$ cat config.mk
export PLATFORM = ihp-sg13g2
export DESIGN_NAME = hazard_unit_flat
export DESIGN_NICKNAME = d
export VERILOG_FILES = /design/src/rtl/hazard_unit_pkg.sv /design/src/rtl/hazard_unit_if.sv /design/src/rtl/hazard_unit.sv /design/src/flat_wrapper.sv
export SDC_FILE = /design/constraint.sdc
export NUM_CORES = 1
export LEC_CHECK = 0
export ABC_AREA = 0
export BUFFER_PORTS_ARGS = -buffer_cell sg13g2_buf_4
export CORE_MARGIN = 25
export CORE_UTILIZATION = 35
export CTS_CLUSTER_SIZE = 5
export DETAILED_ROUTE_END_ITERATION = 7
export SYNTH_ARGS = -nofsm -noshare
export SYNTH_HDL_FRONTEND = slang
export SYNTH_SLANG_ARGS = --single-unit
$ cat constraint.sdc
create_clock -name CLK -period 1.2 [get_ports CLK]
set_input_delay 0 -clock CLK [delete_from_list [all_inputs] [get_ports CLK]]
set_output_delay 0 -clock CLK [all_outputs]
set_load 0.02 [all_outputs]
$ cat src/rtl/hazard_unit_pkg.sv
// hazard_unit_pkg: shared types and widths for the pipeline hazard controller
package hazard_unit_pkg;
   typedef logic [4:0] regbits_t;
   typedef enum logic [1:0] {RUN, MEMWAIT, HALTED} hazard_state_t;
   localparam int FLUSH_W = 16;
endpackage

$ cat src/rtl/hazard_unit_if.sv
// hazard_unit_if: stage status in, latch/PC control and counters out
interface hazard_unit_if #(
   parameter int CNT_W = 32
);
   import hazard_unit_pkg::*;
   logic ihit, dhit, dmemREN_me, dmemWEN_me;
   regbits_t rs_de, rt_de, regDst_ex;
   logic usesRt_de, memToReg_ex, pcSrc_ex, halt_wb;
   logic pcEn, ifde_en, deex_en, exme_en, mewb_en, ifde_flush, deex_flush, halt;
   logic [CNT_W-1:0] stall_cnt;
   logic [FLUSH_W-1:0] flush_cnt;
   modport hu (
      input  ihit, dhit, dmemREN_me, dmemWEN_me, rs_de, rt_de, usesRt_de,
             regDst_ex, memToReg_ex, pcSrc_ex, halt_wb,
      output pcEn, ifde_en, deex_en, exme_en, mewb_en, ifde_flush, deex_flush,
             halt, stall_cnt, flush_cnt
   );
   modport tb (
      output ihit, dhit, dmemREN_me, dmemWEN_me, rs_de, rt_de, usesRt_de,
             regDst_ex, memToReg_ex, pcSrc_ex, halt_wb,
      input  pcEn, ifde_en, deex_en, exme_en, mewb_en, ifde_flush, deex_flush,
             halt, stall_cnt, flush_cnt
   );
endinterface

$ cat src/rtl/hazard_unit.sv
// hazard_unit: stall/flush/halt sequencing for the five-stage pipeline latches
module hazard_unit
   import hazard_unit_pkg::*;
#(
   parameter int CNT_W = 32
) (
   input  logic      CLK,
   input  logic      nRST,
   hazard_unit_if.hu hif
);
   hazard_state_t state_q, state_d;
   logic [CNT_W-1:0] stall_cnt_q, stall_cnt_d;
   logic [FLUSH_W-1:0] flush_cnt_q, flush_cnt_d;
   logic active, mem_wait, load_use;
   logic pc_en, ifde_en, deex_en, exme_en, mewb_en, ifde_flush, deex_flush;

   assign active   = nRST && state_q != HALTED;
   assign mem_wait = (state_q == MEMWAIT || hif.dmemREN_me || hif.dmemWEN_me) && !hif.dhit;
   assign load_use = hif.memToReg_ex && hif.regDst_ex != '0 &&
                     (hif.regDst_ex == hif.rs_de || (hif.usesRt_de && hif.regDst_ex == hif.rt_de));

   // prioritised hazard resolution: halt, memory wait, redirect, load-use, fetch wait
   always_comb begin
      state_d    = state_q;
      pc_en      = 1'b0;
      ifde_en    = 1'b0;
      deex_en    = 1'b0;
      exme_en    = 1'b0;
      mewb_en    = 1'b0;
      ifde_flush = 1'b0;
      deex_flush = 1'b0;
      if (active) begin
         if (hif.halt_wb) state_d = HALTED;
         else if (mem_wait) state_d = MEMWAIT;
         else begin
            state_d    = RUN;
            pc_en      = hif.pcSrc_ex || (!load_use && hif.ihit);
            ifde_en    = hif.pcSrc_ex || !load_use;
            deex_en    = 1'b1;
            exme_en    = 1'b1;
            mewb_en    = 1'b1;
            ifde_flush = hif.pcSrc_ex || (!load_use && !hif.ihit);
            deex_flush = hif.pcSrc_ex || load_use;
         end
      end
   end

   // stall counter saturates, flush counter wraps; both idle once halted
   always_comb begin
      stall_cnt_d = (active && !pc_en && stall_cnt_q != '1) ? stall_cnt_q + 1'b1 : stall_cnt_q;
      flush_cnt_d = (ifde_flush || deex_flush) ? flush_cnt_q + 1'b1 : flush_cnt_q;
   end

   // state and counter registers
   always_ff @(posedge CLK or negedge nRST) begin
      if (!nRST) begin
         state_q     <= RUN;
         stall_cnt_q <= '0;
         flush_cnt_q <= '0;
      end else begin
         state_q     <= state_d;
         stall_cnt_q <= stall_cnt_d;
         flush_cnt_q <= flush_cnt_d;
      end
   end

   assign hif.pcEn       = pc_en;
   assign hif.ifde_en    = ifde_en;
   assign hif.deex_en    = deex_en;
   assign hif.exme_en    = exme_en;
   assign hif.mewb_en    = mewb_en;
   assign hif.ifde_flush = ifde_flush;
   assign hif.deex_flush = deex_flush;
   assign hif.halt       = state_q == HALTED;
   assign hif.stall_cnt  = stall_cnt_q;
   assign hif.flush_cnt  = flush_cnt_q;
endmodule

$ cat src/flat_wrapper.sv
// flat-port wrapper written by rule: the top's interface ports become plain ports
module hazard_unit_flat import hazard_unit_pkg::*;
#(
   parameter int CNT_W = 32
)
  (CLK, nRST, hif_ihit, hif_dhit, hif_dmemREN_me, hif_dmemWEN_me, hif_rs_de, hif_rt_de, hif_usesRt_de, hif_regDst_ex, hif_memToReg_ex, hif_pcSrc_ex, hif_halt_wb, hif_pcEn, hif_ifde_en, hif_deex_en, hif_exme_en, hif_mewb_en, hif_ifde_flush, hif_deex_flush, hif_halt, hif_stall_cnt, hif_flush_cnt);
  hazard_unit_if #(.CNT_W(CNT_W)) hif_i ();
  input  logic CLK;
  input  logic nRST;
  input wire logic [$bits(hif_i.ihit)-1:0] hif_ihit;
  input wire logic [$bits(hif_i.dhit)-1:0] hif_dhit;
  input wire logic [$bits(hif_i.dmemREN_me)-1:0] hif_dmemREN_me;
  input wire logic [$bits(hif_i.dmemWEN_me)-1:0] hif_dmemWEN_me;
  input wire logic [$bits(hif_i.rs_de)-1:0] hif_rs_de;
  input wire logic [$bits(hif_i.rt_de)-1:0] hif_rt_de;
  input wire logic [$bits(hif_i.usesRt_de)-1:0] hif_usesRt_de;
  input wire logic [$bits(hif_i.regDst_ex)-1:0] hif_regDst_ex;
  input wire logic [$bits(hif_i.memToReg_ex)-1:0] hif_memToReg_ex;
  input wire logic [$bits(hif_i.pcSrc_ex)-1:0] hif_pcSrc_ex;
  input wire logic [$bits(hif_i.halt_wb)-1:0] hif_halt_wb;
  output wire logic [$bits(hif_i.pcEn)-1:0] hif_pcEn;
  output wire logic [$bits(hif_i.ifde_en)-1:0] hif_ifde_en;
  output wire logic [$bits(hif_i.deex_en)-1:0] hif_deex_en;
  output wire logic [$bits(hif_i.exme_en)-1:0] hif_exme_en;
  output wire logic [$bits(hif_i.mewb_en)-1:0] hif_mewb_en;
  output wire logic [$bits(hif_i.ifde_flush)-1:0] hif_ifde_flush;
  output wire logic [$bits(hif_i.deex_flush)-1:0] hif_deex_flush;
  output wire logic [$bits(hif_i.halt)-1:0] hif_halt;
  output wire logic [$bits(hif_i.stall_cnt)-1:0] hif_stall_cnt;
  output wire logic [$bits(hif_i.flush_cnt)-1:0] hif_flush_cnt;
  assign hif_i.ihit = hif_ihit;
  assign hif_i.dhit = hif_dhit;
  assign hif_i.dmemREN_me = hif_dmemREN_me;
  assign hif_i.dmemWEN_me = hif_dmemWEN_me;
  assign hif_i.rs_de = hif_rs_de;
  assign hif_i.rt_de = hif_rt_de;
  assign hif_i.usesRt_de = hif_usesRt_de;
  assign hif_i.regDst_ex = hif_regDst_ex;
  assign hif_i.memToReg_ex = hif_memToReg_ex;
  assign hif_i.pcSrc_ex = hif_pcSrc_ex;
  assign hif_i.halt_wb = hif_halt_wb;
  assign hif_pcEn = hif_i.pcEn;
  assign hif_ifde_en = hif_i.ifde_en;
  assign hif_deex_en = hif_i.deex_en;
  assign hif_exme_en = hif_i.exme_en;
  assign hif_mewb_en = hif_i.mewb_en;
  assign hif_ifde_flush = hif_i.ifde_flush;
  assign hif_deex_flush = hif_i.deex_flush;
  assign hif_halt = hif_i.halt;
  assign hif_stall_cnt = hif_i.stall_cnt;
  assign hif_flush_cnt = hif_i.flush_cnt;
  hazard_unit #(.CNT_W(CNT_W)) u_core (.CLK(CLK), .nRST(nRST), .hif(hif_i));
endmodule
==> reports/qor.csv, run 1 <==
stage,metric,value,unit
run_status,status,"finished, violations left",
run_status,violations,setup timing,
logic_synthesis,ys_seq_elements,50,
setup_path,arrival,1.43,ns
cells_and_area,area_growth,54.45,%
detailed_routing,drt-initial-drc-count,108,
power_and_ir_drop,ir_drop,11.86,mV
global_routing,grt_usage,5.401,%
cts,clk_latency,0.24,ns
global_routing,antenna_found_initial,0,
setup_path,path_cells,nand2b_1 -> buf_1 -> nand3b_1 -> buf_1 -> or4_1 -> o21ai_1 -> buf_8 -> nand4_1 -> xnor2_1,
die,fp.dieW,165.0,um
cells_and_area,fin_cells,443,
power_and_ir_drop,p_clk_share,17.2,%
logic_synthesis,yosysWarnings,1,
global_routing,grt_util_metal2,12.86,%
logic_synthesis,synth_area,4632,um2
cells_and_area,drive_above_1_share,36.12,%
die,initial_core_util,35.76,%
placement,dp_hpwl,8474,um
cts,cts_tree,built,
die,std_cell_rows,30,
timing,slew_viol_final,0,
detailed_routing,viasPerCell,5.323,
die,die_area,27240,um2
logic_synthesis,yosysMostFrequentCell,dfrbpq_1,
placement,pre_cts_slack,-0.1573,ns
logic_synthesis,synthTopCellsByCount,"dfrbpq_1 (50), xnor2_1 (46), nand3_1 (29)",
setup_path,cp-start-kind,register,
power_and_ir_drop,p_sw,0.7867,mW
cts,cts_sinks,50,
global_routing,grt_max_degree,9,
timing,fin_ws,-0.1072,ns
power_and_ir_drop,p_comb_share,19.3,%
detailed_routing,first_pass_iters,4,
flow_run,cap_violations,0,
cts,clk_pin_slew,0.05,ns
setup_path,path_buf_inv,3,
placement,dp.cells,399,
cts,numCtsBuffers,9,
logic_synthesis,synth.area.top_cells,"dfrbpq_1 (53%), xnor2_1 (14%), nand3_1 (5.7%)",
timing,drv_fanout,0,
placement,gp_congestion,0.5630,
die,core,12950,um2
logic_synthesis,synth.avg_cell_area,18.68,um2
detailed_routing,wl,10660,um
power_and_ir_drop,intPower,3.138,mW
detailed_routing,drc,0,
die,die_y,165.0,um
setup_path,cp_top_family,simple AND/OR/NAND/NOR gates,
setup_path,worst_path_max_delay_cell,dfrbpq_1,
die,nWellTaps,0,
timing,fmax,765.0,MHz
power_and_ir_drop,p_per_area,548.7,nW/um2
logic_synthesis,syn-num-nets,273,
cells_and_area,n_antenna_cell,0,
cts,htree_levels,3,
timing,slew-limit-headroom,91.02,%
timing,min_period,1.307,ns
timing,tns,-3.012,ns
logic_synthesis,yosys.area.top_type,dfrbpq_1,
setup_path,max_stage_delay,0.19,ns
cts,root_buffer,buf_4,
logic_synthesis,synth.distinct_cells,29,
cells_and_area,nets,463,
global_routing,grtUsagemetal4,0,%
power_and_ir_drop,seq_power_share,63.5,%
global_routing,grt_pass1_wl,16150,um
logic_synthesis,ys_seq_area_share,52.88,%
global_routing,grt_overflow_total,0,
setup_path,crit_required,1.33,ns
logic_synthesis,synth_top_area_share,52.88,%
power_and_ir_drop,cellLeakagePower,417.9,nW
global_routing,grt_pass1_vias,2450,
detailed_routing,vias,2358,
detailed_routing,wl_per_cell,24.06,um
global_routing,top_usage_layer,Metal2,
placement,numPortBuffers,80,
cells_and_area,finish.utilization,55.22,%
timing,grt_setup_unrepaired,true,
detailed_routing,drtAntennaViolNets,0,
timing,tightest_slew,0.2251,ns
timing,skew,0.002164,ns
setup_path,cp_common_cell,buf_1,
timing,finalSetupViolations,50,
setup_path,end_kind,register,
cts,clockBufferDepth,2,
hold_path,hold_class,in2reg,
timing,fin_crit_sh,108.9,%
power_and_ir_drop,p_sw_share,20.04,%
logic_synthesis,synth_flop_cell,dfrbpq_1,
setup_path,critical_path_class,reg2reg,
logic_synthesis,syn_inst,248,
setup_path,worst-path-max-fanout,8,
die,io_pins,81,
global_routing,use_metal3,9.144,%
timing,hold_viol,0,
==> sequential cells by signal, indices dropped and copies added (netlist names) <==
| signal | count |
|---|---|
| u_core.state_q | 2 |
| u_core.hif.stall_cnt | 32 |
| u_core.hif.flush_cnt | 16 |
==> power by group through the flow <==
| stage | clock network (mW) | logic [mW] | registers, mW |
|---|---|---|---|
| CTS | 0.691 | 0.717 | 2.49 |
| global route | 0.749 | 0.831 | 2.49 |
| detailed placement | 0 | 0.686 | 2.52 |
| finish | 0.675 | 0.759 | 2.49 |
| floorplan | 0 | 0.173 | 2.64 |
| global placement | 0 | 0.675 | 2.52 |
==> kinds of logic (layout without fill, tap and decap cells) <==
kind of cell / Yosys count / in the layout / share of synthesized area (%)
muxes: 1 / 1 / 0.3917
xor gates and xnor gates: 56 / 56 / 17.55
AOI/OAI and AO/OA: 10 / 10 / 2.035
buffers and inverters: 15 / 210 / 2.742
DFF: 50 / 50 / 52.88
and+or+nand+nor: 116 / 116 / 24.40
==> final cells by class <==
| cell class | instances | area (um2) |
|---|---|---|
| fillers | 722 | 5801 |
| repair buffers | 188 | 2322 |
| inverters | 6 | 38.10 |
| clock buffers | 10 | 137.9 |
| clock inverters | 6 | 32.66 |
| flip-flops and latches | 50 | 2486 |
| multi-input cells | 183 | 2137 |
==> worst paths after layout <==
path                                                      startpoint                                   end  slack, ns  depth (start not counted)
worst max-delay path                   u_core.state_q[0]$_DFFE_PN0P_  u_core.hif.flush_cnt[14]$_DFFE_PN0P_      -0.11                          9
worst min-delay path                                            nRST         u_core.state_q[1]$_DFFE_PN0P_       0.01                          4
worst max register to register         u_core.state_q[0]$_DFFE_PN0P_  u_core.hif.flush_cnt[14]$_DFFE_PN0P_      -0.11                          9
worst min register to register  u_core.hif.flush_cnt[15]$_DFFE_PN0P_  u_core.hif.flush_cnt[15]$_DFFE_PN0P_       0.28                          1
max in group asynchronous                                       nRST  u_core.hif.stall_cnt[28]$_DFFE_PN0P_       0.29                          5
min in group asynchronous                                       nRST   u_core.hif.stall_cnt[9]$_DFFE_PN0P_       0.15                          2
==> stage by stage <==
stage / hold slack, ns / area (um2) / power, mW
final: 0.01478 / 7154 / 3.925
after global routing: 0.009744 / 7154 / 4.075
after CTS: 0.009030 / 6808 / 3.898
after detailed placement: 0.2104 / 6418 / 3.210
after global placement: 0.2008 / 6418 / 3.195
after floorplan: 0.07172 / 4694 / 2.812
==> repair_timing <==
| action | 4_1_cts | 5_1_grt |
|---|---|---|
| pin swaps | 28 | 17 |
| hold buffers | 1 | 0 |
| hold endpoints to repair | 2 | 0 |
| resized for setup | 22 | 29 |
| setup buffers | 11 | 18 |
| setup endpoints to repair | 49 | 48 |
==> layer usage <==
layer   share of wire [%]  vias up  routed length [um]
Metal1                  -     1289                   -
Metal2                 51     1042                5485
Metal3                 47       27                5001
Metal4                1.6        0                 172
Metal5                  0        -                   0
==> cell usage in the layout (no fill, tap or decap), types with 5 or more instances in the layout <==
master / instances
nand4_1: 16
xor2_1: 10
dfrbpq_1: 30
nand2_2: 8
buf_4: 83
and2_1: 12
dfrbpq_2: 20
nand3_1: 29
inv_1: 11
nor2_1: 6
nand2b_1: 6
buf_1: 79
buf_2: 17
buf_8: 14
o21ai_1: 5
nand2_1: 8
xnor2_1: 46
==> worst min-delay path, cell delays in order <==
cell	delay (ns)
buf_4	0.07
nand2_1	0.04
a22oi_1	0.05
inv_1	0.03
Power figures use the tool's default switching activity.
==> inputs of run 2 (changes only) <==
Clock period 1.2 ns to 1.1 ns, I/O delays scaled along.
==> run 2 against run 1 <==
Compared with the run above: largest cell class unchanged; combinational power is 6.7% higher; the run still ends with setup timing unresolved; final cell count shrank 0.45%; clock-buffer cell count is 1 lower; sequential share of layout area rose by 0.21 points.
==> reports/qor.csv, run 2 (synthesis gave the netlist of run 1 again) <==
stage,metric,value,unit,change
detailed_routing,metal2_length,5977,um,+9.0%
cells_and_area,largest_register_ffs,32,,unchanged
timing,slew_viol_final,0,,unchanged
setup_path,critical_path_class,reg2reg,,
setup_path,arrival,1.42,ns,about the same
detailed_routing,wl_metal3,4766,um,-4.7%
cts,cts_tree,built,,
timing,fin_crit_sh,119.3,%,+10 points
run_status,violations,setup timing,,
cells_and_area,n_antenna_cell,0,,unchanged
global_routing,grt_usage,5.571,%,+0.17 points
die,std_cell_rows,30,,unchanged
setup_path,rr_endpoint,u_core.hif.stall_cnt[22]$_DFFE_PN0P_,,
placement,dp_hpwl,8782,um,+3.6%
cts,clk_pin_slew,0.05,ns,about the same
die,initial_core_util,35.76,%,unchanged
power_and_ir_drop,total_power,4.251,mW,+8.3%
setup_path,cp_common_cell,nand4_1,,
placement,dp.cells,405,,+1.5%
die,core,12950,um2,unchanged
timing,tightest_slew,0.2428,ns,+0.01767 ns
setup_path,cp-start-kind,register,,
placement,numPortBuffers,80,,unchanged
setup_path,end_kind,register,,
timing,skew,0.005119,ns,+0.002955 ns
placement,gp_congestion,0.5565,,-1.2%
setup_path,path_cells,and4_2 -> nand4_1 -> buf_2 -> nor4_2 -> buf_1 -> nor2_2 -> buf_8 -> nand4_1 -> xnor2_1,,
hold_path,hold_class,in2async,,
timing,finalSetupViolations,50,,unchanged
global_routing,antenna_found_initial,0,,unchanged
timing,hold_ws,0.04633,ns,+0.03155 ns
detailed_routing,wl,10870,um,+1.9%
detailed_routing,viasPerCell,5.188,,-2.5%
detailed_routing,first_pass_iters,4,,unchanged
timing,grt_setup_unrepaired,true,,
detailed_routing,metal4WireLength,122,um,-29%
global_routing,grt_pass1_wl,16600,um,+2.8%
power_and_ir_drop,cellLeakagePower,415.9,nW,-0.48%
timing,slew-limit-headroom,90.32,%,-0.70 points
detailed_routing,wl_per_cell,24.64,um,+2.4%
detailed_routing,vias,2288,,-3.0%
cells_and_area,nets,462,,-0.22%
die,die_y,165.0,um,unchanged
setup_path,r2r_start,u_core.hif.stall_cnt[21]$_DFFE_PN0P_,,
timing,min_period,1.312,ns,+0.005186 ns
timing,hold_viol,0,,unchanged
cts,clockBufferDepth,2,,unchanged
setup_path,path_buf_inv,3,,unchanged
setup_path,cp_num_cells,9,,unchanged
power_and_ir_drop,p_per_area,597.8,nW/um2,+9.0%
cts,root_buffer,buf_4,,
timing,fmax,762.0,MHz,-0.40%
global_routing,grt_pass1_vias,2421,,-1.2%
cells_and_area,fin_cells,441,,-0.45%
cells_and_area,layout_common_cells,"buf_4 (82), buf_1 (79), xnor2_1 (46)",,
timing,drv_fanout,0,,unchanged
cells_and_area,area_growth,53.51,%,
die,fp.dieW,165.0,um,unchanged
detailed_routing,drt-initial-drc-count,128,,+19%
cells_and_area,drive_above_1_share,35.83,%,-0.29 points
setup_path,worst_path_max_delay_cell,dfrbpq_2,,
setup_path,crit_required,1.21,ns,-0.12 ns
cells_and_area,nFillCells,738,,+2.2%
setup_path,r2r_slack,-0.21,ns,-0.11 ns
global_routing,grt_overflow_total,0,,unchanged
setup_path,cp_top_family,simple AND/OR/NAND/NOR gates,,
cts,cts_sinks,50,,unchanged
cells_and_area,finish.utilization,54.89,%,-0.34 points
timing,tns,-6.858,ns,-3.846 ns
cts,htree_levels,3,,unchanged
power_and_ir_drop,ir_drop,6.558,mV,-45%
setup_path,max_stage_delay,0.20,ns,about the same
cells_and_area,final_area,7111,um2,-0.61%
setup_path,ff2ff_path_depth,9,,unchanged
setup_path,worst-path-max-fanout,8,,unchanged
cells_and_area,final_common_cell,buf_4,,
placement,place_area,6483,um2,+1.0%
placement,pre_cts_slack,-0.2190,ns,-0.06166 ns
timing,fin_ws,-0.2124,ns,-0.1052 ns
flow_run,cap_violations,0,,unchanged
cts,numCtsBuffers,9,,unchanged
run_status,status,"finished, violations left",,
global_routing,grt_max_degree,9,,unchanged
detailed_routing,drc,0,,unchanged
detailed_routing,drtAntennaViolNets,0,,unchanged
die,die_area,27240,um2,unchanged
die,io_pins,81,,unchanged
die,nWellTaps,0,,unchanged
cts,clk_latency,0.24,ns,about the same
## run 2: what timing repair did
action / 4_1_cts / 5_1_grt
hold buffers: 1 / 0
pin swaps: 39 / 27
setup buffers: 15 / 9
setup endpoints to repair: 50 / 55
gates resized for setup: 26 / 17
hold endpoints to repair: 2 / 0
gates cloned: 0 / 0
## run 2: final cells by class
type	count	area (um2)	area share (%)
Inverter	6	45.36	0.6379
Clock inverter	6	32.66	0.4593
Timing Repair Buffer	187	2277	32.02
Sequential cell	50	2486	34.96
Clock buffer	9	130.6	1.837
Multi-Input combinational cell	183	2139	30.08
## run 2: power breakdown
part           switching, mW  internal (mW)
combinational          0.398          0.412
sequential            0.0392           2.67
clock                  0.408          0.318
total                  0.846           3.40
## run 2: per-layer routing
layer	share of wire [%]	global-route usage, %
Metal5	0	0
Metal4	1.1	0
Metal3	44	8.648
Metal2	55	14.28
## run 2: how the worst max path moves through the flow
stage          slack [ns]                            startpoint                                   end
6_report            -0.21  u_core.hif.stall_cnt[21]$_DFFE_PN0P_  u_core.hif.stall_cnt[22]$_DFFE_PN0P_
5_1_grt             -0.31  u_core.hif.stall_cnt[21]$_DFFE_PN0P_   u_core.hif.stall_cnt[4]$_DFFE_PN0P_
4_1_cts             -0.20  u_core.hif.stall_cnt[21]$_DFFE_PN0P_  u_core.hif.stall_cnt[28]$_DFFE_PN0P_
3_5_place_dp        -0.22         u_core.state_q[0]$_DFFE_PN0P_  u_core.hif.stall_cnt[10]$_DFFE_PN0P_
3_3_place_gp        -0.17   u_core.hif.flush_cnt[3]$_DFFE_PN0P_  u_core.hif.flush_cnt[14]$_DFFE_PN0P_
2_1_floorplan       -0.17   u_core.hif.stall_cnt[2]$_DFFE_PN0P_  u_core.hif.stall_cnt[28]$_DFFE_PN0P_
==> inputs of run 3 (changes only) <==
Settings changed: ABC_AREA 0 to 1.
==> run 3 against run 2 <==
Compared with the run above: synthesized cell count grew 34%; the run still ends with setup timing unresolved; setup slack lost 0.29 ns; area after synthesis grew 8.3%; combinational power grew 51%; highest routed layer unchanged; clock-buffer cell count grew 1; sequential share of layout area shrank 3.6 points.
==> reports/qor.csv, run 3 <==
stage,metric,value,unit,change
run_status,status,"finished, violations left",,
run_status,violations,setup timing,,
placement,pre_cts_slack,-0.4757,ns,-0.2567 ns
placement,gp_congestion,0.5194,,-6.7%
cells_and_area,n_antenna_cell,0,,unchanged
flow_run,cap_violations,0,,unchanged
global_routing,grt_pass1_vias,2966,,+23%
logic_synthesis,ys_seq_area_share,48.82,%,-4.1 points
timing,grt_setup_unrepaired,true,,
die,io_pins,81,,unchanged
timing,tightest_slew,0.2369,ns,-0.005906 ns
logic_synthesis,synth.area.top_cells,"dfrbpq_1 (49%), xnor2_1 (13%), nand2_1 (7.1%)",,
power_and_ir_drop,seq_power_share,59.1,%,-4.7 points
logic_synthesis,yosysWarnings,1,,unchanged
cells_and_area,final_area,7858,um2,+11%
cells_and_area,layout_common_cells,"buf_1 (124), buf_4 (85), inv_1 (51)",,
cts,htree_levels,3,,unchanged
setup_path,arrival,1.71,ns,+0.29 ns
logic_synthesis,syn_inst,332,,+34%
placement,dp_hpwl,8902,um,+1.4%
cts,clk_latency,0.24,ns,about the same
setup_path,crit_required,1.21,ns,about the same
global_routing,grt_pass1_wl,18650,um,+12%
hold_path,hold_class,in2reg,,
timing,fin_crit_sh,145.6,%,+26 points
logic_synthesis,synthTopCellsByCount,"inv_1 (53), dfrbpq_1 (50), nand2_1 (49)",,
timing,slew_viol_final,0,,unchanged
cells_and_area,area_growth,56.64,%,
setup_path,ff2ff_path_depth,13,,+4
detailed_routing,drc,0,,unchanged
power_and_ir_drop,intPower,3.703,mW,+8.8%
timing,fin_ws,-0.5016,ns,-0.2892 ns
power_and_ir_drop,p_sw_share,23.28,%,+3.4 points
cells_and_area,nets,592,,+28%
power_and_ir_drop,total_power,4.827,mW,+14%
hold_path,min_to,u_core.state_q[0]$_DFFE_PN0P_,,
detailed_routing,viasPerCell,4.815,,-7.2%
die,core,13950,um2,+7.7%
timing,finalSetupViolations,49,,-2.0%
logic_synthesis,synth_area,5017,um2,+8.3%
logic_synthesis,synth.avg_cell_area,15.11,um2,-19%
logic_synthesis,synth.distinct_cells,23,,-21%
setup_path,worst_path_max_delay_cell,dfrbpq_2,,
cells_and_area,finish.utilization,56.33,%,+1.4 points
timing,drv_fanout,0,,unchanged
die,die_area,28810,um2,+5.8%
logic_synthesis,yosys.area.top_type,dfrbpq_1,,
die,std_cell_rows,31,,+3.3%
timing,fmax,624.4,MHz,-18%
hold_path,hold_start,hif_dhit,,
cts,cts_sinks,50,,unchanged
setup_path,r2r_slack,-0.50,ns,-0.29 ns
detailed_routing,wl_per_cell,20.25,um,-18%
global_routing,antenna_found_initial,0,,unchanged
power_and_ir_drop,p_sw,1.124,mW,+33%
detailed_routing,wl,11580,um,+6.6%
setup_path,max_stage_delay,0.20,ns,about the same
cts,numCtsBuffers,9,,unchanged
global_routing,grt_max_degree,9,,unchanged
placement,place_area,7005,um2,+8.1%
timing,skew,0.008837,ns,+0.003718 ns
timing,min_period,1.602,ns,+0.2892 ns
die,fp.dieW,169.7,um,+2.8%
global_routing,grt_overflow_total,0,,unchanged
power_and_ir_drop,p_comb_share,25.3,%,+6.2 points
cells_and_area,final_common_cell,buf_1,,
logic_synthesis,synth_flop_cell,dfrbpq_1,,
cells_and_area,drive_above_1_share,36.71,%,+0.89 points
logic_synthesis,syn-num-nets,357,,+31%
die,nWellTaps,0,,unchanged
setup_path,end_kind,register,,
die,initial_core_util,35.97,%,+0.21 points
cts,clk_pin_slew,0.05,ns,about the same
cells_and_area,fin_cells,572,,+30%
die,die_y,169.7,um,+2.8%
power_and_ir_drop,p_per_area,614.3,nW/um2,+2.8%
detailed_routing,drt-initial-drc-count,99,,-23%
cts,cts_tree,built,,
timing,hold_viol,0,,unchanged
detailed_routing,first_pass_iters,4,,unchanged
detailed_routing,drtAntennaViolNets,0,,unchanged
setup_path,path_cells,nand2_2 -> nor3_2 -> nand4_1 -> buf_2 -> nor3_2 -> nand4_1 -> buf_2 -> nor3_2 -> nand3_1 -> nand2_2 -> buf_8 -> nor2_2 -> xnor2_1,,
global_routing,grt_usage,5.618,%,+0.047 points
cts,clockBufferDepth,2,,unchanged
detailed_routing,vias,2754,,+20%
power_and_ir_drop,p_clk_share,15.6,%,-1.5 points
timing,slew-limit-headroom,90.55,%,+0.24 points
timing,tns,-17.82,ns,-10.96 ns
setup_path,rr_endpoint,u_core.hif.stall_cnt[18]$_DFFE_PN0P_,,
setup_path,r2r_start,u_core.hif.stall_cnt[1]$_DFFE_PN0P_,,
cells_and_area,nFillCells,757,,+2.6%
power_and_ir_drop,cellLeakagePower,438.3,nW,+5.4%
placement,numPortBuffers,80,,unchanged
hold_path,min_path_cells,5,,
setup_path,worst-path-max-fanout,8,,unchanged
cells_and_area,largest_register_ffs,32,,unchanged
power_and_ir_drop,ir_drop,7.137,mV,+8.8%
cts,root_buffer,buf_4,,
timing,hold_ws,0.05422,ns,+0.007895 ns
placement,dp.cells,507,,+25%
setup_path,cp_common_cell,nor3_2,,
logic_synthesis,synth_top_area_share,48.82,%,-4.1 points
logic_synthesis,yosysMostFrequentCell,inv_1,,
logic_synthesis,ys_seq_elements,50,,unchanged
setup_path,critical_path_class,reg2reg,,
setup_path,cp-start-kind,register,,
==> run 3: worst max-delay path by stage <==
| stage | startpoint | end | slack (ns) | cells after the start |
|---|---|---|---|---|
| final | u_core.hif.stall_cnt[1]$_DFFE_PN0P_ | u_core.hif.stall_cnt[18]$_DFFE_PN0P_ | -0.50 | 13 |
| after global routing | u_core.hif.stall_cnt[1]$_DFFE_PN0P_ | u_core.hif.stall_cnt[18]$_DFFE_PN0P_ | -0.63 | 13 |
| after CTS | u_core.hif.stall_cnt[1]$_DFFE_PN0P_ | u_core.hif.stall_cnt[20]$_DFFE_PN0P_ | -0.47 | 12 |
| after detailed placement | u_core.hif.stall_cnt[1]$_DFFE_PN0P_ | u_core.hif.stall_cnt[18]$_DFFE_PN0P_ | -0.48 | 11 |
| after global placement | u_core.hif.stall_cnt[2]$_DFFE_PN0P_ | u_core.hif.stall_cnt[21]$_DFFE_PN0P_ | -0.42 | 11 |
| after floorplan | u_core.hif.stall_cnt[0]$_DFFE_PN0P_ | u_core.hif.stall_cnt[28]$_DFFE_PN0P_ | -0.47 | 12 |
==> run 3: layer usage <==
layer,up-vias,track usage [%],wire length (um)
Metal2,1197,14.57,6511
Metal3,20,8.473,4913
Metal1,1537,-,-
Metal4,0,0.1255,155
Metal5,-,0,0
==> run 3: power by group through the flow <==
| stage | logic (mW) | registers, mW | clock network (mW) |
|---|---|---|---|
| 2_1_floorplan | 0.342 | 3.08 | 0 |
| 3_3_place_gp | 1.14 | 2.88 | 0 |
| 3_5_place_dp | 1.15 | 2.89 | 0 |
| 4_1_cts | 1.20 | 2.86 | 0.776 |
| 5_1_grt | 1.35 | 2.87 | 0.847 |
| 6_report | 1.22 | 2.85 | 0.751 |
==> run 3: timing repair <==
item,4_1_cts,5_1_grt
hold endpoints to repair,2,0
setup buffers,51,18
hold buffers,2,0
pin swaps,18,21
cloned,0,0
setup endpoints to repair,51,55
gates resized for setup,24,44
==> run 3: cell type report <==
type                            count  area [um2]  share of cell area [%]
Multi-Input combinational cell    221        2411                   30.69
Inverter                           53       313.9                   3.994
Clock buffer                       10       137.9                   1.755
Timing Repair Buffer              232        2498                   31.79
Sequential cell                    50        2464                   31.36
Clock inverter                      6       32.66                  0.4156
==> run 3: kinds of logic after synthesis <==
kind of cell              Yosys count  share of synthesized area (%)
buffers and inverters              61                          8.210
and+or+nand+nor                   147                          24.41
AOI/OAI and AO/OA                  27                          4.955
DFF                                50                          48.82
xor gates and xnor gates           47                          13.60
==> run 3: worst max-delay path, delay by kind of cell, from the launching register on <==
kind,cells,cell delay [ns]
and+or+nand+nor,9,0.82
buffers and inverters,3,0.36
DFF,1,0.20
xor gates and xnor gates,1,0.10
